`config.mk`:
```
export PLATFORM = ihp-sg13g2
export DESIGN_NAME = writeback_stage_flat
export DESIGN_NICKNAME = d
export VERILOG_FILES = /design/src/rtl/wb_pkg.sv /design/src/rtl/writeback_stage_if.sv /design/src/rtl/load_extract.sv /design/src/rtl/writeback_stage.sv /design/src/flat_wrapper.sv
export SDC_FILE = /design/constraint.sdc
export NUM_CORES = 1
export LEC_CHECK = 0
export BUFFER_PORTS_ARGS = -buffer_cell sg13g2_buf_2
export CORE_MARGIN = 20
export CORE_UTILIZATION = 47
export CTS_BUF_LIST = sg13g2_buf_8
export DETAILED_ROUTE_END_ITERATION = 8
export HOLD_SLACK_MARGIN = 0.03
export PLACE_DENSITY = 0.8
export SLEW_MARGIN = 30
export SYNTH_ARGS = -nofsm -noshare
export SYNTH_HDL_FRONTEND = slang
export SYNTH_SLANG_ARGS = --single-unit
```
`constraint.sdc`:
```
create_clock -name clk -period 1.9 [get_ports clk]
set_input_delay 0 -clock clk [delete_from_list [all_inputs] [get_ports clk]]
set_output_delay 0 -clock clk [all_outputs]
set_load 0.02 [all_outputs]
```
`src/rtl/wb_pkg.sv`:
```
// Shared encodings for the writeback stage: result select, load type and FSM state.
package wb_pkg;

  // Result source select; the reserved value 3 is treated as ALU.
  localparam logic [1:0] SEL_ALU  = 2'd0;
  localparam logic [1:0] SEL_LOAD = 2'd1;
  localparam logic [1:0] SEL_LINK = 2'd2;

  // Load type; undefined values behave as a full-word load.
  localparam logic [2:0] LD_W  = 3'd0;
  localparam logic [2:0] LD_H  = 3'd1;
  localparam logic [2:0] LD_HU = 3'd2;
  localparam logic [2:0] LD_B  = 3'd3;
  localparam logic [2:0] LD_BU = 3'd4;

  typedef enum logic [1:0] {
    EMPTY = 2'd0,
    FULL  = 2'd1,
    WAIT  = 2'd2
  } wb_state_e;

endpackage

```
`src/rtl/writeback_stage_if.sv`:
```
// Bundle of memory-stage input, memory response, register-file write and bypass signals
// for the writeback stage. master = surroundings driving the stage, slave = the stage.
interface writeback_stage_if #(
  parameter int unsigned XLEN    = 32,
  parameter int unsigned RADDR_W = 5
);
  logic               in_valid;
  logic               in_ready;
  logic [RADDR_W-1:0] in_rd;
  logic               in_regwrite;
  logic [1:0]         in_sel;
  logic [XLEN-1:0]    in_alu;
  logic [XLEN-1:0]    in_link;
  logic [2:0]         in_ldtype;
  logic [1:0]         in_addr_lo;
  logic               mem_rvalid;
  logic [XLEN-1:0]    mem_rdata;
  logic [RADDR_W-1:0] rf_waddr;
  logic               rf_wen;
  logic [XLEN-1:0]    rf_wdata;
  logic               fwd_valid;
  logic [RADDR_W-1:0] fwd_addr;
  logic [XLEN-1:0]    fwd_data;
  logic               busy_load;
  logic               ld_err;

  modport master (
    output in_valid, in_rd, in_regwrite, in_sel, in_alu, in_link, in_ldtype, in_addr_lo,
    output mem_rvalid, mem_rdata,
    input  in_ready, rf_waddr, rf_wen, rf_wdata, fwd_valid, fwd_addr, fwd_data,
    input  busy_load, ld_err
  );

  modport slave (
    input  in_valid, in_rd, in_regwrite, in_sel, in_alu, in_link, in_ldtype, in_addr_lo,
    input  mem_rvalid, mem_rdata,
    output in_ready, rf_waddr, rf_wen, rf_wdata, fwd_valid, fwd_addr, fwd_data,
    output busy_load, ld_err
  );
endinterface

```
`src/rtl/load_extract.sv`:
```
// Combinational load data extraction: picks byte/halfword from the raw memory word and
// sign- or zero-extends it. Sub-word support is built only when WB_SUBWORD_EN is defined;
// otherwise the raw word passes through untouched.
module load_extract
  import wb_pkg::*;
#(
  parameter int unsigned XLEN = 32
) (
  input  logic [XLEN-1:0] rdata_i,
  input  logic [2:0]      ldtype_i,
  input  logic [1:0]      addr_lo_i,
  output logic [XLEN-1:0] data_o
);

`ifdef WB_SUBWORD_EN
  logic [7:0]  byte_sel;
  logic [15:0] half_sel;

  // Lane selection then extension by load type.
  always_comb begin
    byte_sel = rdata_i[7:0];
    unique case (addr_lo_i)
      2'd0: byte_sel = rdata_i[7:0];
      2'd1: byte_sel = rdata_i[15:8];
      2'd2: byte_sel = rdata_i[23:16];
      2'd3: byte_sel = rdata_i[31:24];
      default: byte_sel = rdata_i[7:0];
    endcase
    // Halfword loads ignore the low offset bit.
    half_sel = addr_lo_i[1] ? rdata_i[31:16] : rdata_i[15:0];
    case (ldtype_i)
      LD_B:    data_o = {{(XLEN-8){byte_sel[7]}}, byte_sel};
      LD_BU:   data_o = {{(XLEN-8){1'b0}}, byte_sel};
      LD_H:    data_o = {{(XLEN-16){half_sel[15]}}, half_sel};
      LD_HU:   data_o = {{(XLEN-16){1'b0}}, half_sel};
      default: data_o = rdata_i;
    endcase
  end
`else
  // Type and offset are irrelevant without sub-word support.
  logic unused_sel;
  assign unused_sel = ^{ldtype_i, addr_lo_i};

  // Every load returns the raw word.
  always_comb begin
    data_o = rdata_i;
  end
`endif

endmodule

```
`src/rtl/writeback_stage.sv`:
```
// Writeback stage: holds one retiring instruction, waits for load data when needed, then
// drives the register-file write port and the execute-stage bypass bus.
// Optional sub-word load extraction is enabled by defining WB_SUBWORD_EN.
module writeback_stage
  import wb_pkg::*;
#(
  parameter int unsigned XLEN    = 32,
  parameter int unsigned RADDR_W = 5
) (
  input logic               clk,
  input logic               rst,
  writeback_stage_if.slave  bus
);

  wb_state_e          state_q, state_d;
  logic [RADDR_W-1:0] rd_q, rd_d;
  logic               regwrite_q, regwrite_d;
  logic [1:0]         sel_q, sel_d;
  logic [XLEN-1:0]    alu_q, alu_d;
  logic [XLEN-1:0]    link_q, link_d;
  logic [2:0]         ldtype_q, ldtype_d;
  logic [1:0]         addr_lo_q, addr_lo_d;
  logic [XLEN-1:0]    load_q, load_d;
  logic               ld_err_q, ld_err_d;

  logic [XLEN-1:0]    ld_data;
  logic [XLEN-1:0]    result;
  logic               full;
  logic               wen;

  // Extraction uses the type and offset latched when the load was accepted.
  load_extract #(
    .XLEN (XLEN)
  ) u_load_extract (
    .rdata_i  (bus.mem_rdata),
    .ldtype_i (ldtype_q),
    .addr_lo_i(addr_lo_q),
    .data_o   (ld_data)
  );

  // Next-state: accept in EMPTY/FULL, wait for the memory response in WAIT.
  always_comb begin
    state_d    = state_q;
    rd_d       = rd_q;
    regwrite_d = regwrite_q;
    sel_d      = sel_q;
    alu_d      = alu_q;
    link_d     = link_q;
    ldtype_d   = ldtype_q;
    addr_lo_d  = addr_lo_q;
    load_d     = load_q;
    // A response outside WAIT has no owner; flag it until reset.
    ld_err_d   = ld_err_q | (bus.mem_rvalid && (state_q != WAIT));

    case (state_q)
      EMPTY, FULL: begin
        if (bus.in_valid) begin
          rd_d       = bus.in_rd;
          regwrite_d = bus.in_regwrite;
          sel_d      = bus.in_sel;
          alu_d      = bus.in_alu;
          link_d     = bus.in_link;
          ldtype_d   = bus.in_ldtype;
          addr_lo_d  = bus.in_addr_lo;
          state_d    = (bus.in_sel == SEL_LOAD) ? WAIT : FULL;
        end else begin
          state_d = EMPTY;
        end
      end
      WAIT: begin
        if (bus.mem_rvalid) begin
          load_d  = ld_data;
          state_d = FULL;
        end
      end
      default: state_d = EMPTY;
    endcase
  end

  // Stage registers; reset discards any pending load.
  always_ff @(posedge clk or posedge rst) begin
    if (rst) begin
      state_q    <= EMPTY;
      rd_q       <= '0;
      regwrite_q <= 1'b0;
      sel_q      <= SEL_ALU;
      alu_q      <= '0;
      link_q     <= '0;
      ldtype_q   <= LD_W;
      addr_lo_q  <= '0;
      load_q     <= '0;
      ld_err_q   <= 1'b0;
    end else begin
      state_q    <= state_d;
      rd_q       <= rd_d;
      regwrite_q <= regwrite_d;
      sel_q      <= sel_d;
      alu_q      <= alu_d;
      link_q     <= link_d;
      ldtype_q   <= ldtype_d;
      addr_lo_q  <= addr_lo_d;
      load_q     <= load_d;
      ld_err_q   <= ld_err_q ? 1'b1 : ld_err_d;
    end
  end

  // Outputs decoded from registered state; write/bypass buses read zero unless retiring.
  always_comb begin
    full = (state_q == FULL);
    case (sel_q)
      SEL_LOAD: result = load_q;
      SEL_LINK: result = link_q;
      default:  result = alu_q;
    endcase
    wen = full && regwrite_q && (rd_q != '0);
  end

  assign bus.in_ready  = (state_q != WAIT);
  assign bus.busy_load = (state_q == WAIT);
  assign bus.rf_wen    = wen;
  assign bus.rf_waddr  = full ? rd_q : '0;
  assign bus.rf_wdata  = full ? result : '0;
  assign bus.fwd_valid = full && wen;
  assign bus.fwd_addr  = bus.rf_waddr;
  assign bus.fwd_data  = bus.rf_wdata;
  assign bus.ld_err    = ld_err_q;

endmodule

```
`src/flat_wrapper.sv`:
```
// flat-port wrapper written by rule: the top's interface ports become plain ports
module writeback_stage_flat import wb_pkg::*;
#(
  parameter int unsigned XLEN    = 32,
  parameter int unsigned RADDR_W = 5
)
  (clk, rst, bus_in_valid, bus_in_rd, bus_in_regwrite, bus_in_sel, bus_in_alu, bus_in_link, bus_in_ldtype, bus_in_addr_lo, bus_mem_rvalid, bus_mem_rdata, bus_in_ready, bus_rf_waddr, bus_rf_wen, bus_rf_wdata, bus_fwd_valid, bus_fwd_addr, bus_fwd_data, bus_busy_load, bus_ld_err);
  writeback_stage_if #(.XLEN(XLEN), .RADDR_W(RADDR_W)) bus_i ();
  input logic clk;
  input logic rst;
  input wire logic [$bits(bus_i.in_valid)-1:0] bus_in_valid;
  input wire logic [$bits(bus_i.in_rd)-1:0] bus_in_rd;
  input wire logic [$bits(bus_i.in_regwrite)-1:0] bus_in_regwrite;
  input wire logic [$bits(bus_i.in_sel)-1:0] bus_in_sel;
  input wire logic [$bits(bus_i.in_alu)-1:0] bus_in_alu;
  input wire logic [$bits(bus_i.in_link)-1:0] bus_in_link;
  input wire logic [$bits(bus_i.in_ldtype)-1:0] bus_in_ldtype;
  input wire logic [$bits(bus_i.in_addr_lo)-1:0] bus_in_addr_lo;
  input wire logic [$bits(bus_i.mem_rvalid)-1:0] bus_mem_rvalid;
  input wire logic [$bits(bus_i.mem_rdata)-1:0] bus_mem_rdata;
  output wire logic [$bits(bus_i.in_ready)-1:0] bus_in_ready;
  output wire logic [$bits(bus_i.rf_waddr)-1:0] bus_rf_waddr;
  output wire logic [$bits(bus_i.rf_wen)-1:0] bus_rf_wen;
  output wire logic [$bits(bus_i.rf_wdata)-1:0] bus_rf_wdata;
  output wire logic [$bits(bus_i.fwd_valid)-1:0] bus_fwd_valid;
  output wire logic [$bits(bus_i.fwd_addr)-1:0] bus_fwd_addr;
  output wire logic [$bits(bus_i.fwd_data)-1:0] bus_fwd_data;
  output wire logic [$bits(bus_i.busy_load)-1:0] bus_busy_load;
  output wire logic [$bits(bus_i.ld_err)-1:0] bus_ld_err;
  assign bus_i.in_valid = bus_in_valid;
  assign bus_i.in_rd = bus_in_rd;
  assign bus_i.in_regwrite = bus_in_regwrite;
  assign bus_i.in_sel = bus_in_sel;
  assign bus_i.in_alu = bus_in_alu;
  assign bus_i.in_link = bus_in_link;
  assign bus_i.in_ldtype = bus_in_ldtype;
  assign bus_i.in_addr_lo = bus_in_addr_lo;
  assign bus_i.mem_rvalid = bus_mem_rvalid;
  assign bus_i.mem_rdata = bus_mem_rdata;
  assign bus_in_ready = bus_i.in_ready;
  assign bus_rf_waddr = bus_i.rf_waddr;
  assign bus_rf_wen = bus_i.rf_wen;
  assign bus_rf_wdata = bus_i.rf_wdata;
  assign bus_fwd_valid = bus_i.fwd_valid;
  assign bus_fwd_addr = bus_i.fwd_addr;
  assign bus_fwd_data = bus_i.fwd_data;
  assign bus_busy_load = bus_i.busy_load;
  assign bus_ld_err = bus_i.ld_err;
  writeback_stage #(.XLEN(XLEN), .RADDR_W(RADDR_W)) u_core (.clk(clk), .rst(rst), .bus(bus_i));
endmodule
```
== After elaboration in Yosys (flattened, before gate mapping) ==
Index checks and enable logic that the tools add are counted.

* Flip-flop bits (word level): 107
* Input bits: 113
* Output and inout port bits: 79
* Logic and storage cells: 33

* Equal/unequal tests: 7
* Muxes and demuxes: 8
* Bitwise logic cells: 1
* Reductions and logical operators: 9

{| class="wikitable"
|+ Operator list
! kind !! count
|-
| one-hot mux 32 bit (2 select lines) || 1
|-
| 2-to-1 mux 32 bit || 1
|-
| == test 2 x 1 -> 1 bit (second input constant) || 3
|-
| 2-to-1 mux 2 bit || 3
|-
| 2-to-1 mux 5 bit || 1
|-
| nonzero test 5 bit || 1
|-
| == test 2 bit (second input constant) || 2
|-
| logical AND 1 bit || 4
|-
| != test 2 bit (second input constant) || 2
|-
| one-hot mux 2 bit (2 select lines) || 1
|-
| AND reduction 2 bit || 2
|-
| zero test 2 bit || 1
|-
| OR reduction 2 bit || 1
|-
| 2-to-1 mux 1 bit || 1
|-
| bitwise OR 1 bit || 1
|}

== Logic depth before layout (Yosys ltp) ==
Gate-level depths: netlist of run 1.

* Word-level depth: 4
* Gate-level depth with buffers: 5
* Gate-level depth less buffers: 3

== Hierarchy ==
From an unflattened synthesis of run 1, not the netlist that was laid out.

* Cells, all modules: 481
* Area total of the unflattened synthesis: 10,417.8 um^2

{| class="wikitable"
|+ By module, submodules not included
! module !! times used !! cells an instance !! area an instance (um^2) !! seq. area each (um^2)
|-
| writeback_stage || 1 || 449 || 10,185.6 || 5,486.7
|-
| load_extract || 1 || 32 || 232.2 || 0.0
|}

== Worst setup path after synthesis of run 1 ==
Ideal clock, no wire load.

* Kind: flip-flop to output port
* From: register u_core.sel_q[1]
* To: output port bus_rf_wdata[10]
* Arrival time: 1.038 ns
* Data required time: 1.900 ns
* Path slack: 0.862 ns
* Stages on the path, launching flop included: 6
* Path buffers: 2
* Path through: dfrbpq_1 -> xnor2_1 -> buf_8 -> nand2_1 -> a21oi_1 -> buf_1

* Longest elaborated chain between the ends: 3
* Elaborated cells on any way between the ends: 4
* Those cells by class: 2 x eq/ne; 2 x mux

{| class="wikitable"
|+ Ends and longest elaborated chain
! what !! RTL line !! RTL
|-
| from (decl) || writeback_stage.sv:18 || <nowiki>logic [1:0] sel_q, sel_d;</nowiki>
|-
| from (signal assigned) || writeback_stage.sv:97 || <nowiki>sel_q <= sel_d;</nowiki>
|-
| == test 2 bit / == test 2 x 1 -> 1 bit (equally long branches) || writeback_stage.sv:110 || <nowiki>case (sel_q)</nowiki>
|-
| one-hot mux 32 bit (2 select lines) (*) || writeback_stage.sv:110 ||
|-
| 2-to-1 mux 32 bit (*) || writeback_stage.sv:122 || <nowiki>assign bus.rf_wdata = full ? result : '0;</nowiki>
|-
| to (decl) || flat_wrapper.sv:24 || <nowiki>output wire logic [$bits(bus_i.rf_wdata)-1:0] bus_rf_wdata;</nowiki>
|}

Mark *: on every way between the ends. The rest lies on a longest branch, timed or not.

== Worst setup path in the final report of run 1 ==
* From: register u_core.sel_q[1]
* To: output port bus_rf_wdata[27]

The elaborated chain is that of the path after synthesis.

==> results.json, run 1 <==
{
  "slew-limit-headroom": 0.886,
  "required_ns": 1.90,
  "wl_per_cell_um": 32.0,
  "initial_core_util": 0.491,
  "synth_nets": 510,
  "yosysSeqAreaShare": 0.588,
  "final_cell_mix": "buf_2 (191), dfrbpq_1 (107), dlygate4sd3_1 (106)",
  "cts.sinks": 107,
  "leakage_nw": 479,
  "max_slew.worst_pin.slew_ns": 0.286,
  "cts_tree": "done",
  "worstPathMaxFanout": 8,
  "timing.final.crit_share": 0.817,
  "final_core_util": 0.689,
  "ys_types": 21,
  "clk_pin_slew_ns": 0.03,
  "end_kind": "primary output",
  "fin_nets": 812,
  "fmax_mhz": 644,
  "drt_wl_total_um": 22500,
  "critPathKind": "flip-flop to primary output",
  "syn-cell-area_sq_um": 8910,
  "place.gp.congestion": 0.582,
  "clkPwrFrac": 0.195,
  "metal2Wirelength_um": 12600,
  "core_sq_um": 18200,
  "reg2reg_slack_ns": 0.73,
  "sw_frac_of_total": 0.203,
  "grt_use_total": 0.0964,
  "cts_hold_buf": 106,
  "rsz0062_at_grt": "false",
  "fillers": 768,
  "wl_metal3_um": 8930,
  "wl_metal4_um": 921,
  "clockBufferDepth": 2,
  "cap_violations": 0,
  "crit_arrival_ns": 1.55,
  "ys_ff_latch": 107,
  "drt_pass1_iterations": 4,
  "root_buffer": "buf_8",
  "syn_area_per_cell_sq_um": 22.5,
  "final_hold_viol_count": 0,
  "final_common_cell": "buf_2",
  "synthTopCellsByArea": "dfrbpq_1 (59%), mux2_1 (21%), buf_1 (3.9%)",
  "drv_fanout": 1,
  "ys_warn_count": 1,
  "viasPerCell": 5.89,
  "port_buffers": 186,
  "clk_latency_ns": 0.23,
  "vias": 4134,
  "grt_pass1_wl_um": 33700,
  "netSwitchingPower_mw": 1.24,
  "ir_drop_v": 0.0128,
  "drt_iter0_markers": 271,
  "outcome": "finished, violations left",
  "rows": 35,
  "dpl.hpwl_um": 15800,
  "insertedDiodeCount": 0,
  "synthCells": 397,
  "crit_top_cell": "buf_2",
  "drive_gt1_frac": 0.309,
  "antenna_found_initial": 0,
  "synth_top_area_frac": 0.588,
  "critPathBufInv": 3,
  "postCtsSetupRepairBufs": 0,
  "cp-start-kind": "flip-flop",
  "post_cts_resized": 0,
  "seq_power_share": 0.612,
  "drcViolationCount": 0,
  "pwr-share-comb": 0.193,
  "die-area_sq_um": 31600,
  "grt_overflow": 0,
  "cts_inserted_buffers": 17,
  "final_max_slew_viol_count": 0,
  "violations": "max-fanout violations",
  "finClkSkew_ns": 0.00403,
  "crit_path_max_incr_delay_ns": 0.30,
  "pin_count": 192,
  "ant_nets": 0,
  "hp-class": "primary input to flip-flop",
  "areaGrowthSynthToFinish_pct": 40.4,
  "die_h_um": 178,
  "fin_tns_setup_ns": 0,
  "die_x_um": 178,
  "fin_crit_ns": 1.55,
  "crit_chain": "nor2b_2 -> buf_2 -> buf_1 -> a22oi_1 -> a21oi_1 -> buf_2",
  "intPower_mw": 4.87,
  "power_density_nw_per_um2": 489,
  "cp_slowest_cell": "nor2b_2",
  "yosysTopAreaCell": "dfrbpq_1",
  "h-tree-depth": 4,
  "critPathTopFamily": "buffers and inverters",
  "setup_viol_count_final": 0,
  "nWellTaps": 0,
  "grt_max_degree": 17,
  "grt_pass1_vias": 4513,
  "highest_layer": "Metal4"
}
[worst reg2reg max path: cells and delay by family, from the launching register on]
kind	cells	stage delay [ns]
buf+inv	2	0.45
mux	1	0.23
flops	1	0.20
simple gates	1	0.17
[final timing paths]
path | cells past startpoint | start | endpoint
max reg2reg | 4 | u_core.state_q[1]$_DFFE_PP0P_ | u_core.link_q[20]$_DFFE_PP0P_
min | 3 | bus_in_valid | u_core.link_q[30]$_DFFE_PP0P_
min reg2reg | 1 | u_core.bus.ld_err$_DFF_PP0_ | u_core.bus.ld_err$_DFF_PP0_
max in group asynchronous | 4 | rst | u_core.alu_q[27]$_DFFE_PP0P_
min in group asynchronous | 3 | rst | u_core.alu_q[16]$_DFFE_PP0P_
max | 6 | u_core.sel_q[1]$_DFFE_PP0P_ | bus_rf_wdata[27]
[flip-flops by register name, summed over array words and instances (netlist names)]
signal             count
u_core.bus.ld_err      1
u_core.alu_q          32
u_core.link_q         32
u_core.regwrite_q      1
u_core.sel_q           2
u_core.rd_q            5
u_core.load_q         32
u_core.state_q         2
[final cells by class]
type	instances	area, sq um	area share
clock buffers	17	401	0.0320
repair buffers	345	3810	0.305
inverters	3	18.1	0.00145
flip-flops and latches	107	5240	0.419
multi-input cells	225	3020	0.241
clock inverters	5	27.2	0.00217
[Yosys cell counts]
cell and instances:
dfrbpq_1 107, mux2_1 102, buf_1 48, nand2_1 36
a21oi_1 33, a22oi_1 31, buf_8 11, and2_1 4
nor2b_2 4, inv_1 3, mux2_2 3, nand2b_1 3
buf_2 2, nor2b_1 2, o21ai_1 2, a21o_1 1
buf_4 1, nand2_2 1, nor2_1 1, nor4_1 1
xnor2_1 1
[metal layers]
metal	global-route usage	up-vias
Metal5	0	-
Metal4	0.00390	0
Metal3	0.132	101
Metal2	0.266	1966
Metal1	-	2067
[kinds of logic (layout without fill, tap and decap cells)]
logic type | Yosys count | after routing | share of synthesized area
DFF | 107 | 107 | 0.588
muxes | 105 | 105 | 0.214
AOI/OAI and AO/OA | 67 | 67 | 0.0748
buffers and inverters | 65 | 370 | 0.0737
and+or+nand+nor | 52 | 52 | 0.0474
xor gates and xnor gates | 1 | 1 | 0.00163
[power by group through the flow]
stage | sequential [mW] | combinational [mW] | clock, mW
global route | 3.78 | 1.27 | 1.29
CTS | 3.74 | 1.16 | 1.21
finish | 3.74 | 1.18 | 1.19
global placement | 3.75 | 1.00 | 0
floorplan | 3.71 | 0.747 | 0
detailed placement | 3.77 | 1.02 | 0
[stage by stage]
step	area (sq um)	instances	hold WS [ns]	power (mW)	setup WS (ns)
floorplan	8920	397	0.0813	4.46	0.755
global placement	10400	574	0.163	4.75	0.656
detailed placement	10400	574	0.181	4.79	0.621
CTS	12500	702	0.108	6.12	0.364
global route	12500	702	0.108	6.34	0.219
finish	12500	702	0.119	6.11	0.348
No activity file was read; power rests on OpenSTA's default activity.
==> run 2: changes to the inputs <==
clock period = 1.3 ns   (was 1.9 ns; I/O delays follow)
==> run 2 against run 1 <==
The run still ends with max-fanout violations unresolved; critical path depth is 1 higher; cell area rose by 3.1%; cell count is 2.7% higher; combinational power rose by 60%; register-to-register slack worse by 0.63 ns; flip-flop and latch count did not move; worst hold slack lost 0.060 ns; via count rose by 3.9%; non-clock buffer count increased by 19; core utilization rose by 2.2 points; sequential power increased by 47%; critical path type unchanged; largest cell class unchanged; largest power group unchanged.
==> results.json, run 2 (synthesis gave the netlist of run 1 again) <==
{
  "final_hold_viol_count": 0,
  "wl_per_cell_um": 32.9,
  "antenna_found_initial": 0,
  "rsz0062_at_grt": "false",
  "cts.sinks": 107,
  "dpl.hpwl_um": 16200,
  "die_h_um": 178,
  "grt_overflow": 0,
  "wl_metal4_um": 928,
  "cp-start-kind": "flip-flop",
  "drive_gt1_frac": 0.337,
  "postLayoutCellArea_sq_um": 12900,
  "insertedDiodeCount": 0,
  "drt_pass1_iterations": 4,
  "grt_max_degree": 17,
  "reg2reg_slack_ns": 0.10,
  "grt_use_total": 0.0995,
  "drcViolationCount": 0,
  "top_regs": "u_core.alu_q (32), u_core.link_q (32), u_core.load_q (32)",
  "reg2reg_depth": 6,
  "crit_arrival_ns": 1.21,
  "pin_count": 192,
  "initial_core_util": 0.491,
  "end_kind": "primary output",
  "cts_inserted_buffers": 17,
  "leakage_nw": 468,
  "clk_pin_slew_ns": 0.04,
  "clk_latency_ns": 0.23,
  "power.total_mw": 9.13,
  "die_x_um": 178,
  "hold_ws_ns": 0.0591,
  "areaGrowthSynthToFinish_pct": 44.8,
  "clockBufferDepth": 2,
  "nWellTaps": 0,
  "hp-class": "primary input to asynchronous set/reset pin",
  "rows": 35,
  "finClkSkew_ns": 0.00757,
  "fin_tns_setup_ns": 0,
  "wl_metal3_um": 8920,
  "viasPerCell": 5.96,
  "ant_nets": 0,
  "critPathKind": "flip-flop to primary output",
  "required_ns": 1.30,
  "metal2Wirelength_um": 13800,
  "cap_violations": 0,
  "timing.rr.end": "u_core.state_q[1]$_DFFE_PP0P_",
  "timing.final.crit_share": 0.930,
  "fmax_mhz": 827,
  "violations": "max-fanout violations",
  "grt_pass1_vias": 4460,
  "final_cell_mix": "buf_2 (193), dlygate4sd3_1 (106), dfrbpq_1 (105)",
  "worstPathMaxFanout": 6,
  "drv_fanout": 1,
  "place.gp.congestion": 0.585,
  "place_area_sq_um": 10600,
  "final_max_slew_viol_count": 0,
  "ir_drop_v": 0.0117,
  "power_density_nw_per_um2": 707,
  "port_buffers": 186,
  "reg2reg_from": "u_core.state_q[1]$_DFFE_PP0P_",
  "slew-limit-headroom": 0.897,
  "core_sq_um": 18200,
  "grt_pass1_wl_um": 34500,
  "crit_path_start": "u_core.sel_q[1]$_DFFE_PP0P_",
  "fin_nets": 831,
  "drt_wl_total_um": 23700,
  "vias": 4295,
  "fin_ws_ns": 0.0907,
  "setup_viol_count_final": 0,
  "drt_iter0_markers": 246,
  "fin_crit_ns": 1.21,
  "max_slew.worst_pin.slew_ns": 0.258,
  "final_common_cell": "buf_2",
  "pre_cts_ws_ns": 0.141,
  "outcome": "finished, violations left",
  "cts_tree": "done",
  "root_buffer": "buf_8",
  "die-area_sq_um": 31600,
  "h-tree-depth": 4
}
run 2: cell count changes in the layout (fill, tap and decap cells not counted):
cell      previous run  this run
nand2b_1             3         2
a21oi_1             33        28
dfrbpq_1           107       105
nand2b_2             0         1
a21oi_2              0         5
buf_1               48        49
buf_2              191       193
buf_4                0         5
dfrbpq_2             0         2
buf_8               17        28
run 2: power breakdown:
part,total (mW),internal [mW],switching [mW]
Clock,1.76,0.966,0.796
Sequential,5.48,5.23,0.249
Combinational,1.89,1.04,0.847
run 2: cell type report:
cell class | instances | area, sq um
fill | 710 | 5250
sequential | 107 | 5250
timing repair buffer | 364 | 4170
multi-input combinational | 225 | 3050
clock buffer | 17 | 401
clock inverter | 5 | 27.2
inverter | 3 | 18.1
run 2: metrics by stage:
stage | utilization | cells
6_report | 0.711 | 721
5_1_grt | 0.711 | 721
4_1_cts | 0.705 | 719
3_5_place_dp | 0.584 | 587
3_3_place_gp | 0.583 | 585
2_1_floorplan | - | 397
run 2: worst max-delay path: stages (launching register included):
cell and delay [ns]:
dfrbpq_2 0.20, buf_8 0.08, nor2b_2 0.16, buf_8 0.12
buf_1 0.08, a22oi_1 0.09, a21oi_2 0.14, buf_8 0.11
run 2: worst max-delay path by stage:
stage,end,cells after the start
finish,bus_fwd_data[5],7
global route,bus_fwd_data[10],7
CTS,bus_fwd_data[9],7
detailed placement,bus_fwd_data[27],6
global placement,bus_rf_wdata[27],6
floorplan,u_core.alu_q[0]$_DFFE_PP0P_,1
run 2: what timing repair did:
action / in CTS / in global routing
setup endpoints to repair: 46 / 46
hold buffers: 106 / 0
setup buffers: 5 / 2
gates resized for setup: 3 / 16
pin swaps: 1 / 1
hold endpoints to repair: 106 / 0
run 2: routing by layer:
layer   global-route usage  vias up  share of wire
Metal5                   0        -              0
Metal4             0.00115        0          0.039
Metal3               0.129      137           0.38
Metal2               0.287     2055           0.58
Metal1                   -     2103              -
